`src/rtl/scoreboard_slot_allocator.sv`:
```
// Scoreboard slot allocator: owns the occupancy bitmap and grants one free slot per
// cycle (0-cycle grant from registered state) while releasing at most one slot per cycle.
module scoreboard_slot_allocator #(
  parameter int WIDTH = 8,
  parameter int MODE = 0,
  localparam int IWIDTH = $clog2(WIDTH),
  localparam int CWIDTH = $clog2(WIDTH + 1)
) (
  input  logic              clk,
  input  logic              reset,
  input  logic              alloc_req,
  output logic              alloc_gnt,
  output logic [IWIDTH-1:0] alloc_idx,
  input  logic              free_val,
  input  logic [IWIDTH-1:0] free_idx,
  output logic [WIDTH-1:0]  occupancy,
  output logic [CWIDTH-1:0] count,
  output logic              full,
  output logic              empty,
  output logic              free_err
);

  localparam logic [CWIDTH-1:0]  LP_FULL    = CWIDTH'(WIDTH);
  localparam logic [WIDTH-1:0]   LP_ONE     = {{(WIDTH-1){1'b0}}, 1'b1};
  localparam logic [2*WIDTH-1:0] LP_DBL_ONE = {{(2*WIDTH-1){1'b0}}, 1'b1};

  generate
    if (MODE < 0 || MODE > 2) begin : g_badMode
      $error("scoreboard_slot_allocator: MODE must be 0, 1 or 2");
    end
  endgenerate

  logic [WIDTH-1:0]   r_occ;
  logic [CWIDTH-1:0]  r_count;
  logic               r_freeErr;
  logic [IWIDTH-1:0]  r_rrPtr;

  logic               w_full;
  logic               w_gnt;
  logic [WIDTH-1:0]   w_freeSlots;
  logic [IWIDTH-1:0]  w_idxHigh;
  logic [IWIDTH-1:0]  w_idxLow;
  logic [IWIDTH-1:0]  w_idxRr;
  logic [IWIDTH-1:0]  w_idxSel;
  logic [2*WIDTH-1:0] w_rrMask;
  logic [2*WIDTH-1:0] w_rrCand;
  logic [2*WIDTH-1:0] w_rrFirst;
  logic [WIDTH-1:0]   w_freeOneHot;
  logic               w_freeHit;
  logic [WIDTH-1:0]   w_gntOneHot;
  logic [WIDTH-1:0]   w_clrMask;

  assign w_full      = (r_count == LP_FULL);
  assign w_gnt       = alloc_req & ~w_full;
  assign w_freeSlots = ~r_occ;

  always_comb begin
    w_idxHigh = '0;
    for (int i = 0; i < WIDTH; i++) begin
      if (w_freeSlots[i]) w_idxHigh = IWIDTH'(i);
    end
  end

  always_comb begin
    w_idxLow = '0;
    for (int i = WIDTH - 1; i >= 0; i--) begin
      if (w_freeSlots[i]) w_idxLow = IWIDTH'(i);
    end
  end

  // Round-robin: mask the doubled free vector above rr_ptr, isolate the lowest set bit, fold back
  always_comb begin
    w_rrMask = '0;
    for (int j = 0; j < 2 * WIDTH; j++) begin
      w_rrMask[j] = (j > int'(r_rrPtr));
    end
  end

  assign w_rrCand  = {w_freeSlots, w_freeSlots} & w_rrMask;
  assign w_rrFirst = w_rrCand & (~w_rrCand + LP_DBL_ONE);

  always_comb begin
    w_idxRr = '0;
    for (int j = 0; j < 2 * WIDTH; j++) begin
      if (w_rrFirst[j]) w_idxRr = IWIDTH'(j % WIDTH);
    end
  end

  always_comb begin
    case (MODE)
      1:       w_idxSel = w_idxLow;
      2:       w_idxSel = w_idxRr;
      default: w_idxSel = w_idxHigh;
    endcase
  end

  // An out-of-range free_idx shifts the one-hot out entirely, so it can never hit
  assign w_freeOneHot = LP_ONE << free_idx;
  assign w_freeHit    = free_val & |(r_occ & w_freeOneHot);
  assign w_gntOneHot  = w_gnt ? (LP_ONE << w_idxSel) : '0;
  assign w_clrMask    = w_freeHit ? w_freeOneHot : '0;

  always_ff @(posedge clk) begin
    if (reset) begin
      r_occ     <= '0;
      r_count   <= '0;
      r_freeErr <= 1'b0;
      r_rrPtr   <= IWIDTH'(WIDTH - 1);
    end else begin
      r_occ <= (r_occ & ~w_clrMask) | w_gntOneHot;
      case ({w_gnt, w_freeHit})
        2'b10:   r_count <= r_count + CWIDTH'(1);
        2'b01:   r_count <= r_count - CWIDTH'(1);
        default: r_count <= r_count;
      endcase
      if (free_val && !w_freeHit) r_freeErr <= 1'b1;
      if (w_gnt) r_rrPtr <= w_idxSel;
    end
  end

  assign alloc_gnt = w_gnt;
  assign alloc_idx = w_gnt ? w_idxSel : '0;
  assign occupancy = r_occ;
  assign count     = r_count;
  assign full      = w_full;
  assign empty     = (r_count == '0);
  assign free_err  = r_freeErr;

endmodule

```
`config.mk`:
```
export PLATFORM = asap7
export DESIGN_NAME = scoreboard_slot_allocator
export DESIGN_NICKNAME = d
export VERILOG_FILES = /design/src/rtl/scoreboard_slot_allocator.sv
export SDC_FILE = /design/constraint.sdc
export NUM_CORES = 1
export LEC_CHECK = 0
export BUFFER_PORTS_ARGS = -buffer_cell BUFx2_ASAP7_75t_R
export CAP_MARGIN = 5
export CORE_MARGIN = 2
export CORE_UTILIZATION = 53
export CORNER = BC
export DETAILED_ROUTE_END_ITERATION = 6
export GPL_TIMING_DRIVEN = 0
export PLACE_DENSITY_LB_ADDON = 0.2
export REMOVE_ABC_BUFFERS = 1
export SLEW_MARGIN = 10
export SYNTH_ARGS = -nofsm -noshare
export SYNTH_HDL_FRONTEND = slang
export SYNTH_SLANG_ARGS = --single-unit
```
`constraint.sdc`:
```
# times in ps, capacitances in fF
create_clock -name clk -period 380 [get_ports clk]
set_clock_uncertainty 10 [all_clocks]
set_input_delay 95 -clock clk [delete_from_list [all_inputs] [get_ports clk]]
set_output_delay 95 -clock clk [all_outputs]
set_load 2 [all_outputs]
```
# After elaboration in Yosys (flattened, before gate mapping)
# Cells that the tools add are included.
dict set report word_totals {
  register_bits 13
  inputBits 7
  out_inout_bits 19
  word_cells 34
}
dict set report classes {
  add_sub_neg 2
  eq_ne 3
  n_shift 2
  mux 11
  bitwise_logic 8
  n_reduce_logical 5
}
# operator n
set ops {}
lappend ops {{2-to-1 mux 3 bit} 7}
lappend ops {{AND 8 bit} 2}
lappend ops {{2-to-1 mux 8 bit} 2}
lappend ops {{NOT 8 bit} 2}
lappend ops {{left shift 1 x 3 -> 8 bit (first input constant)} 2}
lappend ops {{OR 8 bit} 1}
lappend ops {{one-hot mux 4 bit (2 select lines)} 1}
lappend ops {{OR reduction 8 bit} 1}
lappend ops {{adder 4 x 1 -> 4 bit (second input constant)} 1}
lappend ops {{== test 4 bit (second input constant)} 1}
lappend ops {{logical NOT 4 bit} 1}
lappend ops {{subtractor 4 x 1 -> 4 bit (second input constant)} 1}
lappend ops {{AND 1 bit} 2}
lappend ops {{== test 2 x 1 -> 1 bit (second input constant)} 1}
lappend ops {{== test 2 bit (second input constant)} 1}
lappend ops {{nonzero test 2 bit} 1}
lappend ops {{logical AND 1 bit} 1}
lappend ops {{logical NOT 1 bit} 1}
lappend ops {{2-to-1 mux 1 bit} 1}
lappend ops {{NOT 1 bit} 1}

# Logic depth before layout (Yosys ltp)
# Gate-level depths: netlist (run 1).
dict set report depth {
  ltp_word 11
  depth_mapped 11
  depth_no_buf 9
}

# Worst setup path after synthesis (run 1)
# No wires, ideal clock.
dict set report synth_path {
  kind {input port to flip-flop}
  start {input port free_idx[0]}
  end {register r_count[2], in the netlist count[2]}
  setup_time_ps 15.1
  arrival_time_ps 285.6
  required_time_ps 354.9
  setup_slack_ps 69.4
  stages 10
  path_cell_list {BUFx3 > OA211x2 > AO21x1 > OA21x2 > BUFx3 > AND2x2 > FAx1 > AND3x1 > OA21x2 > OA21x2}
}
dict set report synth_via {
  elab_chain_cells 6
  word_cells_on_any_way 8
  cone_classes {eq/ne: 2; shift: 1; mux: 1; bitwise: 2; reduce/logical: 2}
}
# item line_no
set synth_rtl {}
lappend synth_rtl {{from (decl)} 15} ;# input logic [IWIDTH-1:0] free_idx,
lappend synth_rtl {{left shift 1 x 3 -> 8 bit (*)} 98} ;# assign w_freeOneHot = LP_ONE << free_idx;
lappend synth_rtl {{AND 8 bit (*)} 99} ;# assign w_freeHit = free_val & |(r_occ & w_freeOneHot);
lappend synth_rtl {{OR reduction 8 bit (*)} 99}
lappend synth_rtl {{AND 1 bit (*)} 99}
lappend synth_rtl {{== test 2 x 1 -> 1 bit or == test 2 bit (tied branches)} 111} ;# case ({w_gnt, w_freeHit})
lappend synth_rtl {{one-hot mux 4 bit (2 select lines) or nonzero test 2 bit (tied branches)} -}
lappend synth_rtl {{to (signal assigned)} 112} ;# 2'b10: r_count <= r_count + CWIDTH'(1);
lappend synth_rtl {{to (signal assigned)} 113} ;# 2'b01: r_count <= r_count - CWIDTH'(1);
lappend synth_rtl {{to (signal assigned)} 114} ;# default: r_count <= r_count;
lappend synth_rtl {{to (decl)} 34} ;# logic [CWIDTH-1:0] r_count;
# Every way passes the cells marked *; elsewhere a longest branch is shown, timed or not.
# A chain may end at the register's enable or synchronous reset.

# Worst setup path in the final report (run 1)
dict set report layout_path {
  start {register r_count[2], in the netlist count[2]}
  end {output port alloc_idx[0]}
}
dict set report layout_via {
  elab_chain_cells 4
}
# item line_no
set layout_rtl {}
lappend layout_rtl {{== test 4 bit} 53} ;# assign w_full = (r_count == LP_FULL);
lappend layout_rtl {{NOT 1 bit} 54} ;# assign w_gnt = alloc_req & ~w_full;
lappend layout_rtl {{AND 1 bit} 54}
lappend layout_rtl {{2-to-1 mux 3 bit} 122} ;# assign alloc_idx = w_gnt ? w_idxSel : '0;
lappend layout_rtl {{to (decl)} 13} ;# output logic [IWIDTH-1:0] alloc_idx,
# Every way passes these cells.

==> run summary, run 1 <==
Initial Util = 58.8%
synth unique cells = 25
Crit path buffers/inverters = 2
Area Growth Syn to Fin = 19.9%
global routing M3 resource utilization = 8.71%
VDD IR-drop max = 0.00307 V
die width = 9 microns
drt initial violations = 26
Final setup viols = 0
fmax = 3270 MHz
placer congestion estimate = 0.522
Remaining DRCs = 0
M4 usage = 2.41%
Clk Latency, worst-skew pair = 31 ps
Worst Max-Slew Pin Slew = 49.9 ps
Worst setup SP type = flip-flop
number of global-route vias before repair = 984
Hold/Removal Path Class = reg2reg
PostCTS Resize Cnt = 0
die height = 9 microns
Avg WL per Cell = 1.60 microns
core box area = 22.6 sq um
slew margin rel. = 84.4%
design area = 15.9 sq um
Setup crit end = alloc_idx[0]
Hold Vio Cnt, Final = 0
cell count of the worst reg-to-reg path = 9
H-tree levels = 1
sequential area share after synthesis = 28.6%
vias = 1,065
Leak = 9.66 nW
critical path depth = 6
RSZ-0062 raised after global routing = no
max-cap violations = 0
FF-to-FF setup slack = 118 ps
RR Endpoint = count[2]$_SDFFE_PP0P_
PortBufs = 25
clock slew at reported path FFs = 18 ps
number of setup buffers added after CTS = 0
Synth area leader = DFFHQNx1
Post-Syn Instances = 115
GRT Total Usage = 4.36%
CTS Buffer Depth = 2
Rows = 17
number of synthesized register bits = 13
P per Cell Area = 9300 nW/um^2
Post-Syn Area = 13.3 sq um
io pins = 26
Worst setup EP type = primary output
CP arrival = 201 ps
Req. time, crit path = 275 ps
share of layout cells above drive strength 1 = 42.4%
global-route wire length before repair = 449 microns
critical path's slowest cell = DFFHQNx1
Layout Nets = 148
critical path's top delay family = simple AND/OR/NAND/NOR gates
CTS sink cnt = 13
crit-path cells = NAND3x2, NOR2x2, OR2x2, INVx1, AND2x2, BUFx2
GRT Max-Usage Layer = M2
Remaining Overflow, GRT = 0
CTS buffer count = 3
fin util = 70.5%
vias per cell = 6.16
pin count of the biggest net entering global routing = 13
Placed Instance Area = 15.6 sq um
Routed Antenna Nets = 0
Initial DRT Pass Iterations = 3
Total Neg Setup Slack = 0 ps
CTS tree = done
status = completed
antenna diode count = 0
post-layout min period = 306 ps
post-DP HPWL = 225 microns
final WL = 277 microns
Root Driver = BUFx2
Largest stage delay, worst path = 55 ps
cts hold-fix bufs = 0
R2R Path Start = occupancy[7]$_SDFF_PP0_
Synth top area share = 28.6%
critical path class = reg2out
fin. max-slew vios = 0
Synth area leaders = DFFHQNx1 29%, AND2x2 7.9%, INVx1 7.6%
grt M2 use = 8.89%
Critical Path Start = count[2]$_SDFFE_PP0P_
syn_area_per_cell = 0.115 sq um
die area = 81.0 sq um
Synth Warn # = 1
Critical Path Fanout Max = 7
final period utilization = 80.5%
-- cells by family after synthesis --
| kind of cell | share of synthesized area, % |
|---|---|
| and+or+nand+nor | 30.4 |
| adders and majority gates | 1.54 |
| AOI/OAI and AO/OA | 26.0 |
| xor gates and xnor gates | 2.42 |
| DFF | 28.6 |
| buffers and inverters | 11.1 |
-- cell usage after synthesis --
master,instances
BUFx6f,1
BUFx2,2
OR4x1,2
XNOR2x2,2
BUFx3,2
AND2x2,12
AND3x1,1
OA21x2,6
DFFHQNx1,13
AO32x1,2
NAND3x2,1
AOI221x1,2
NOR2x2,1
AO221x1,1
OR2x2,1
AO21x1,7
NAND2x1,9
OA211x2,5
AO32x2,2
AOI21x1,5
INVx1,23
NOR3x1,2
NOR2x1,5
FAx1,1
OR3x1,7
-- cell usage in the layout (no fill, tap or decap), drive strengths merged, types with 2 or more instances in the layout --
master and n:
BUF 29, NAND2 9, OA211 5, DFFHQN 13, OR4 2, NOR3 2
XNOR2 2, NOR2 6, AND2 12, AOI21 5, AOI221 2, AO21 7
INV 23, AO32 4, OA21 6, OR3 7
-- through the flow --
stage | cells | power [W] | hold WS [ps] | setup slack, ps
after CTS | 173 | 0.000149 | 27.0 | 73.6
after global routing | 173 | 0.000153 | 28.5 | 66.2
after global placement | 169 | 0.000118 | 26.2 | 49.9
after detailed placement | 169 | 0.000119 | 26.9 | 50.1
after floorplan | 110 | 0.000104 | 25.0 | 79.7
final | 173 | 0.000148 | 26.5 | 74.1
-- state kept, by name (all words and copies together) (netlist names) --
name       count
occupancy      8
count          4
free_err       1
-- worst min path at each step --
| stage | startpoint | end | cells past startpoint |
|---|---|---|---|
| 3_3_place_gp | free_err$_SDFFE_PP0P_ | free_err$_SDFFE_PP0P_ | 1 |
| 4_1_cts | free_err$_SDFFE_PP0P_ | free_err$_SDFFE_PP0P_ | 1 |
| 3_5_place_dp | free_err$_SDFFE_PP0P_ | free_err$_SDFFE_PP0P_ | 1 |
| 5_1_grt | free_err$_SDFFE_PP0P_ | free_err$_SDFFE_PP0P_ | 1 |
| 2_1_floorplan | free_err$_SDFFE_PP0P_ | free_err$_SDFFE_PP0P_ | 1 |
| 6_report | free_err$_SDFFE_PP0P_ | free_err$_SDFFE_PP0P_ | 1 |
-- routing by layer --
layer / part of all wire [%] / wire, microns / vias to the layer above
M6: 0 / 0 / 0
M2: 37 / 102 / 561
M3: 48 / 133 / 64
M1: - / - / 425
M5: 3.2 / 9 / 0
M4: 11 / 31 / 15
M7: 0 / 0 / -
-- report_power, final --
part | switching [W] | internal [W]
clock | 0.0000173 | 0.0000140
combinational | 0.0000273 | 0.0000253
sequential | 0.00000663 | 0.0000572
total | 0.0000513 | 0.0000965
-- layout make-up --
cell class | count | area [sq um]
clock buffers | 4 | 0.292
fillers | 132 | 6.66
inverters | 23 | 1.01
multi-input cells | 74 | 7.99
flip-flops and latches | 13 | 3.79
well taps | 34 | 0.991
repair buffers | 25 | 1.82
-- worst reg2reg max path, stage by stage, from the launching register on --
cell	delay, ps
DFFHQNx1	58
NAND2x1	10
OA211x2	27
AO21x1	18
OA21x2	27
AND2x2	23
FAx1	23
AND3x1	28
OA21x2	17
OA21x2	15
Note: power is estimated with default switching activity, not from simulation.
==> run 2, diff against run 1 <==
--- a/config.mk
+++ b/config.mk
@@ -5,10 +5,11 @@
 export SDC_FILE = /design/constraint.sdc
 export NUM_CORES = 1
 export LEC_CHECK = 0
+export ABC_AREA = 1
 export BUFFER_PORTS_ARGS = -buffer_cell BUFx2_ASAP7_75t_R
 export CAP_MARGIN = 5
 export CORE_MARGIN = 2
-export CORE_UTILIZATION = 53
+export CORE_UTILIZATION = 50
 export CORNER = BC
 export DETAILED_ROUTE_END_ITERATION = 6
 export GPL_TIMING_DRIVEN = 0
==> constraint.sdc (replaced) <==
# times in ps, capacitances in fF
create_clock -name clk -period 246 [get_ports clk]
set_clock_uncertainty 10 [all_clocks]
set_input_delay 61.5 -clock clk [delete_from_list [all_inputs] [get_ports clk]]
set_output_delay 61.5 -clock clk [all_outputs]
set_load 2 [all_outputs]
==> run 2 against run 1 <==
Against the previous run:
- sequential share of layout area shrank 5.9 points
- worst setup slack lost 69 ps
- sequential cell count is the same
- critical path type unchanged
- power grew 55%
- core utilization shrank 1.1 points
- routed wire length grew 26%
==> run summary, run 2 <==
vias = 1,306 (+23%)
Routed Antenna Nets = 0 (unchanged)
Rows = 20 (+3)
max reg flops = 8 (unchanged)
Synth top area share = 22.9% (-5.7 points)
VDD IR-drop max = 0.00690 V (+120%)
status = completed
Synth Warn # = 1 (unchanged)
Worst setup EP type = primary output
post-DP HPWL = 272 microns (+21%)
Placed Instance Area = 19.1 sq um (+23%)
final period utilization = 97.9%
Worst setup SP type = flip-flop
die height = 9.76 microns (+8.4%)
sequential area share after synthesis = 22.9% (-5.7 points)
Root Driver = BUFx2
fillers = 184 (+39%)
Final setup viols = 0 (unchanged)
placer congestion estimate = 0.504 (-3.4%)
syn_area_per_cell = 0.111 sq um (-3.5%)
core box area = 30.6 sq um (+36%)
Synth area leader = DFFHQNx1
Remaining DRCs = 0 (unchanged)
synth unique cells = 22 (-12%)
worst hold slack = 25.9 ps (-0.694 ps)
Post-Syn Area = 16.6 sq um (+25%)
Area Growth Syn to Fin = 28.3%
fin util = 69.4% (-1.1 points)
fmax = 4150 MHz
M2 Wirelength = 138 microns (+35%)
share of layout cells above drive strength 1 = 42.9% (+0.41 points)
P per Cell Area = 10,800 nW/um^2 (+16%)
Initial Util = 54.1% (-4.7 points)
Setup Slack @ Placement = -74.9 ps (-125 ps)
fin. max-slew vios = 0 (unchanged)
Req. time, crit path = 175 ps (-101 ps)
final WL = 350 microns (+26%)
ys async rst share = 0% (unchanged)
pin count of the biggest net entering global routing = 13 (unchanged)
drt initial violations = 28 (+7.7%)
post-placement cell count = 210 (+24%)
CTS Buffer Depth = 2 (unchanged)
clock slew at reported path FFs = 19 ps (about the same)
slack of the critical path = 5.23 ps (-68.9 ps)
most common cell in the netlist = NOR2x1
number of synthesized register bits = 13 (unchanged)
RSZ-0062 raised after global routing = yes
Multi-input gate area = 11.4 sq um (+43%)
io pins = 26 (unchanged)
CP arrival = 169 ps (-32 ps)
max-cap violations = 0 (unchanged)
Leak = 13.7 nW (+42%)
Worst Max-Slew Pin Slew = 77.7 ps (+27.7 ps)
H-tree levels = 1 (unchanged)
routed wl M4 = 32 microns (+3.2%)
Critical Path Fanout Max = 4 (-3)
CTS sink cnt = 13 (unchanged)
GRT Total Usage = 4.40% (+0.043 points)
Avg WL per Cell = 1.53 microns (-4.5%)
Hold/Removal Path Class = in2reg
FF/Latch Area = 3.81 sq um (+0.38%)
Post-Syn Instances = 149 (+30%)
CTS buffer count = 3 (unchanged)
Synth area leaders = DFFHQNx1 23%, NOR2x1 14%, NAND2x1 9.0%
Final Non-Filler Cells = 229 (+32%)
PortBufs = 25 (unchanged)
CTS tree = done
critical path class = reg2out
design area = 21.2 sq um (+34%)
slew margin rel. = 75.7% (-8.7 points)
antenna diode count = 0 (unchanged)
Hold Vio Cnt, Final = 0 (unchanged)
Layout Nets = 198 (+34%)
die area = 95.2 sq um (+17%)
global-route wire length before repair = 554 microns (+23%)
commonest non-fill, non-tap cell in the layout = NOR2x1
Remaining Overflow, GRT = 0 (unchanged)
die width = 9.76 microns (+8.4%)
most frequent cells after synthesis = 27 x NOR2x1, 19 x INVx1, 17 x NAND2x1, 13 x DFFHQNx1, 13 x OA21x2
Clk Latency, worst-skew pair = 32 ps (about the same)
post-layout min period = 241 ps
vias per cell = 5.70 (-7.4%)
number of global-route vias before repair = 1,237 (+26%)
commonest non-fill, non-tap cells in the layout = 27 x NOR2x1, 26 x BUFx2, 18 x INVx1, 16 x BUFx3, 15 x NAND2x1
Primary FF master, synth = DFFHQNx1
WL M3 = 164 microns (+23%)
Initial DRT Pass Iterations = 2 (-1)
[run 2: changes by cell type after synthesis, sizes merged, moves of 3 or more]
cell	change
AND2	-3
AO32	-4
OA21	+7
NAND2	+9
OA211	-5
NAND3	+4
AND3	+3
OR3	-7
AOI21	+3
OAI21	+10
NOR2	+23
[run 2: final timing paths]
kind	slack, ps	from	depth (start not counted)	endpoint
worst min-delay path	26	reset	2	occupancy[1]$_SDFF_PP0_
worst max-delay path	5	occupancy[1]$_SDFF_PP0_	5	alloc_idx[0]
worst max register to register	13	occupancy[7]$_SDFF_PP0_	13	count[2]$_SDFFE_PP0P_
worst min register to register	36	free_err$_SDFFE_PP0P_	2	free_err$_SDFFE_PP0P_
[run 2: cell type report]
cell class / count / share of cell area [%]
Tap cell: 40 / 5.49
Inverter: 24 / 5.63
Timing Repair Buffer: 40 / 15.0
Multi-Input combinational cell: 108 / 53.8
Sequential cell: 13 / 17.9
Clock buffer: 4 / 2.13
[run 2: worst max-delay path: stages, from the launching register on]
cell      delay [ps]
DFFHQNx1          48
AO21x1            19
AO21x2            20
AO21x2            20
AND2x2            15
BUFx2             15
[run 2: where the power goes]
group          leakage (nW)  total (W)  internal (W)  switching [W]
clock                 0.359  0.0000732     0.0000438      0.0000294
combinational          11.2  0.0000690     0.0000292      0.0000398
sequential             2.16  0.0000869     0.0000838     0.00000310
[run 2: metal layers]
metal / vias to the layer above / part of all wire (%) / GRT usage [%]
M4: 20 / 9.1 / 2.00
M2: 666 / 39 / 9.85
M6: 0 / 0 / 0
M5: 0 / 4.0 / 1.56
M1: 545 / - / -
M7: - / 0 / 0
M3: 75 / 47 / 8.02
[run 2: cell families (layout without fill, tap and decap cells)]
logic type,count (synthesis),in the layout,share of synthesized area (%)
flip-flops,13,13,22.9
AND/OR/NAND/NOR,70,70,42.1
AO/OA/AOI/OAI,36,36,23.3
buffers and inverters,28,68,9.42
adder cells (fa/ha/maj),1,1,1.23
XOR/XNOR,1,1,1.06
[run 2: stage by stage]
step,TNS [ps],power [W]
3_5_place_dp,-257,0.000151
3_3_place_gp,-239,0.000150
2_1_floorplan,-9.33,0.000132
4_1_cts,0,0.000226
5_1_grt,-2.49,0.000235
6_report,0,0.000229
[run 2: repair_timing]
| item | in CTS | in global routing |
|---|---|---|
| pin swaps | 2 | 1 |
| setup buffers | 9 | 6 |
| hold buffers | 0 | 0 |
| endpoints found under the setup margin | 5 | 4 |
| resized for setup | 6 | 7 |
==> run 3, diff against run 2 <==
--- a/config.mk
+++ b/config.mk
@@ -9,7 +9,7 @@
 export BUFFER_PORTS_ARGS = -buffer_cell BUFx2_ASAP7_75t_R
 export CAP_MARGIN = 5
 export CORE_MARGIN = 2
-export CORE_UTILIZATION = 50
+export CORE_UTILIZATION = 55
 export CORNER = BC
 export DETAILED_ROUTE_END_ITERATION = 6
 export GPL_TIMING_DRIVEN = 0
==> constraint.sdc (replaced) <==
# times in ps, capacitances in fF
create_clock -name clk -period 280 [get_ports clk]
set_clock_uncertainty 10 [all_clocks]
set_input_delay 70 -clock clk [delete_from_list [all_inputs] [get_ports clk]]
set_output_delay 70 -clock clk [all_outputs]
set_load 2 [all_outputs]
==> run 3 against run 2 <==
Against the previous run:
- worst setup slack improved by 5.1 ps
- core utilization rose by 1.9 points
- combinational power fell by 22%
- critical path depth rose by 9
- sequential power down 12%
- clock power decreased by 41%
- first-iteration DRC count increased by 21%
- routed wire length shrank 3.4%
- final area down 7.1%
- count of clock-buffer cells in the layout stayed put
- global-route usage increased by 0.44 points
- register-to-register slack improved by 25 ps
==> run summary, run 3 (synthesis results as in run 2) <==
status = completed
global-route wire length before repair = 572 microns (+3.2%)
Layout Nets = 187 (-5.6%)
Rows = 19 (-5.0%)
Sequential Power Share = 44.3% (+6.4 points)
Hold Vio Cnt, Final = 0 (unchanged)
Final Non-Filler Cells = 216 (-5.7%)
Worst Max-Slew Pin Slew = 78.1 ps (+0.384 ps)
final WL = 338 microns (-3.4%)
VDD IR-drop max = 0.00406 V (-41%)
die area = 90.0 sq um (-5.4%)
Worst setup EP type = flip-flop
slew margin rel. = 75.6% (-0.12 points)
Initial Util = 59.8% (+5.7 points)
commonest non-fill, non-tap cells in the layout = 28 x BUFx2, 27 x NOR2x1, 19 x INVx1, 17 x NAND2x1
die width = 9.49 microns (-2.7%)
post-DP HPWL = 275 microns (+1.2%)
CTS Buffer Depth = 2 (unchanged)
pin count of the biggest net entering global routing = 13 (unchanged)
drt initial violations = 34 (+21%)
R2R Path Start = occupancy[7]$_SDFF_PP0_
Root Driver = BUFx2
max reg flops = 8 (unchanged)
io pins = 26 (unchanged)
vias = 1,275 (-2.4%)
Critical Path Start = free_idx[2]
CTS buffer count = 3 (unchanged)
fmax = 3710 MHz
Critical Path Fanout Max = 12 (+8)
clock slew at reported path FFs = 19 ps (about the same)
Int Power = 0.000113 W (-28%)
Crit path top cell by count = NOR2x1
Remaining DRCs = 0 (unchanged)
post-placement cell count = 208 (-0.95%)
combinational share of power = 30.8% (+0.7 points)
CTS tree = done
CTS sink cnt = 13 (unchanged)
number of global-route vias before repair = 1,214 (-1.9%)
Remaining Overflow, GRT = 0 (unchanged)
GRT Max-Usage Layer = M2
Area Growth Syn to Fin = 19.2%
Routed Antenna Nets = 0 (unchanged)
M4 usage = 2.72% (+0.72 points)
max-cap violations = 0 (unchanged)
worst hold slack = 34.6 ps (+8.71 ps)
Clk pwr share = 24.9% (-7.0 points)
WL M3 = 163 microns (-0.61%)
Largest stage delay, worst path = 25 ps (-23 ps)
GRT Total Usage = 4.84% (+0.44 points)
critical path's slowest cell = FAx1
Total Neg Setup Slack = 0 ps (unchanged)
final period utilization = 96.3%
antenna diode count = 0 (unchanged)
P per Cell Area = 8800 nW/um^2 (-18%)
fin. max-slew vios = 0 (unchanged)
Placed Instance Area = 19.1 sq um (-0.30%)
vias per cell = 5.90 (+3.5%)
Initial DRT Pass Iterations = 3 (+1)
Hold/Removal Path Class = in2reg
grt M2 use = 10.8% (+0.96 points)
RSZ-0062 raised after global routing = no
M2 Wirelength = 129 microns (-6.5%)
PortBufs = 25 (unchanged)
die height = 9.49 microns (-2.7%)
H-tree levels = 1 (unchanged)
Req. time, crit path = 293 ps (+118 ps)
commonest non-fill, non-tap cell in the layout = BUFx2
routed wl M4 = 33 microns (+3.1%)
Final setup viols = 0 (unchanged)
Worst setup SP type = input port
design area = 19.7 sq um (-7.1%)
switching power = 0.0000604 W (-16%)
Leak = 12.1 nW (-12%)
crit-path cells = BUFx3, INVx2, NAND2x1, NOR2x1, NOR2x1, NAND2x1, OAI21x1, NOR2x1, FAx1, INVx1, OAI21x1, NAND2x1, AND2x2, NOR2x1
CP arrival = 283 ps (+113 ps)
critical path class = in2reg
core box area = 27.7 sq um (-9.5%)
Clk Latency, worst-skew pair = 31 ps (about the same)
post-layout min period = 270 ps
Sw Share = 34.8% (+3.2 points)
Avg WL per Cell = 1.56 microns (+2.4%)
placer congestion estimate = 0.508 (+0.75%)
share of layout cells above drive strength 1 = 35.4% (-7.5 points)
HP Start = reset
global routing M3 resource utilization = 9.02% (+1.0 points)
==> run 3: changes by cell type in the layout (fill, tap and decap cells not counted), moves of 2 or more <==
cell and delta:
NAND2x2 -2, AO21x2 -2, BUFx2 +2, NAND2x1 +2, AO21x1 +2, BUFx3 -11
==> run 3: repair_timing <==
action                     in CTS  in global routing
setup endpoints to repair       2                  2
hold buffers                    0                  0
gates cloned                    0                  0
gates resized for setup         1                  0
setup buffers                   1                  3
pin swaps                       0                  1
==> run 3: worst paths after layout <==
kind	depth (start not counted)	slack, ps	to
setup / recovery	14	10	count[2]$_SDFFE_PP0P_
hold / removal	2	35	occupancy[2]$_SDFF_PP0_
setup reg to reg	13	38	count[2]$_SDFFE_PP0P_
hold reg to reg	2	36	free_err$_SDFFE_PP0P_
==> run 3: area by class of cell <==
cell class / instances / area [sq um]
Sequential cell: 13 / 3.79
Clock buffer: 4 / 0.292
Fill cell: 161 / 7.96
Tap cell: 38 / 1.11
Inverter: 24 / 1.15
Multi-Input combinational cell: 108 / 11.2
Timing Repair Buffer: 29 / 2.19
==> run 3: layer usage <==
layer | share of wire [%] | up-vias
M1 | - | 524
M2 | 38 | 665
M3 | 48 | 70
M4 | 9.8 | 16
M5 | 3.3 | 0
M6 | 0 | 0
M7 | 0 | -
==> run 3: stage by stage <==
stage	util [%]	setup WS [ps]	power, W
final	71.3	10.4	0.000174
after global routing	71.3	0.155	0.000179
after CTS	70.3	-0.0660	0.000174
after detailed placement	68.9	-48.7	0.000132
after global placement	68.9	-46.1	0.000131
after floorplan	-	16.2	0.000116
==> run 3: worst max-delay path: cells and delay by family <==
kind	cells	cell delay (ps)
adder cells (fa/ha/maj)	1	25
AND/OR/NAND/NOR	8	98
AO/OA/AOI/OAI	2	27
buffers and inverters	3	58
==> run 3: power by group through the flow <==
stage | registers, W | logic (W) | clock network (W)
global placement | 0.0000794 | 0.0000521 | 0
floorplan | 0.0000792 | 0.0000372 | 0
detailed placement | 0.0000795 | 0.0000528 | 0
CTS | 0.0000769 | 0.0000535 | 0.0000436
global route | 0.0000771 | 0.0000562 | 0.0000456
finish | 0.0000769 | 0.0000535 | 0.0000433
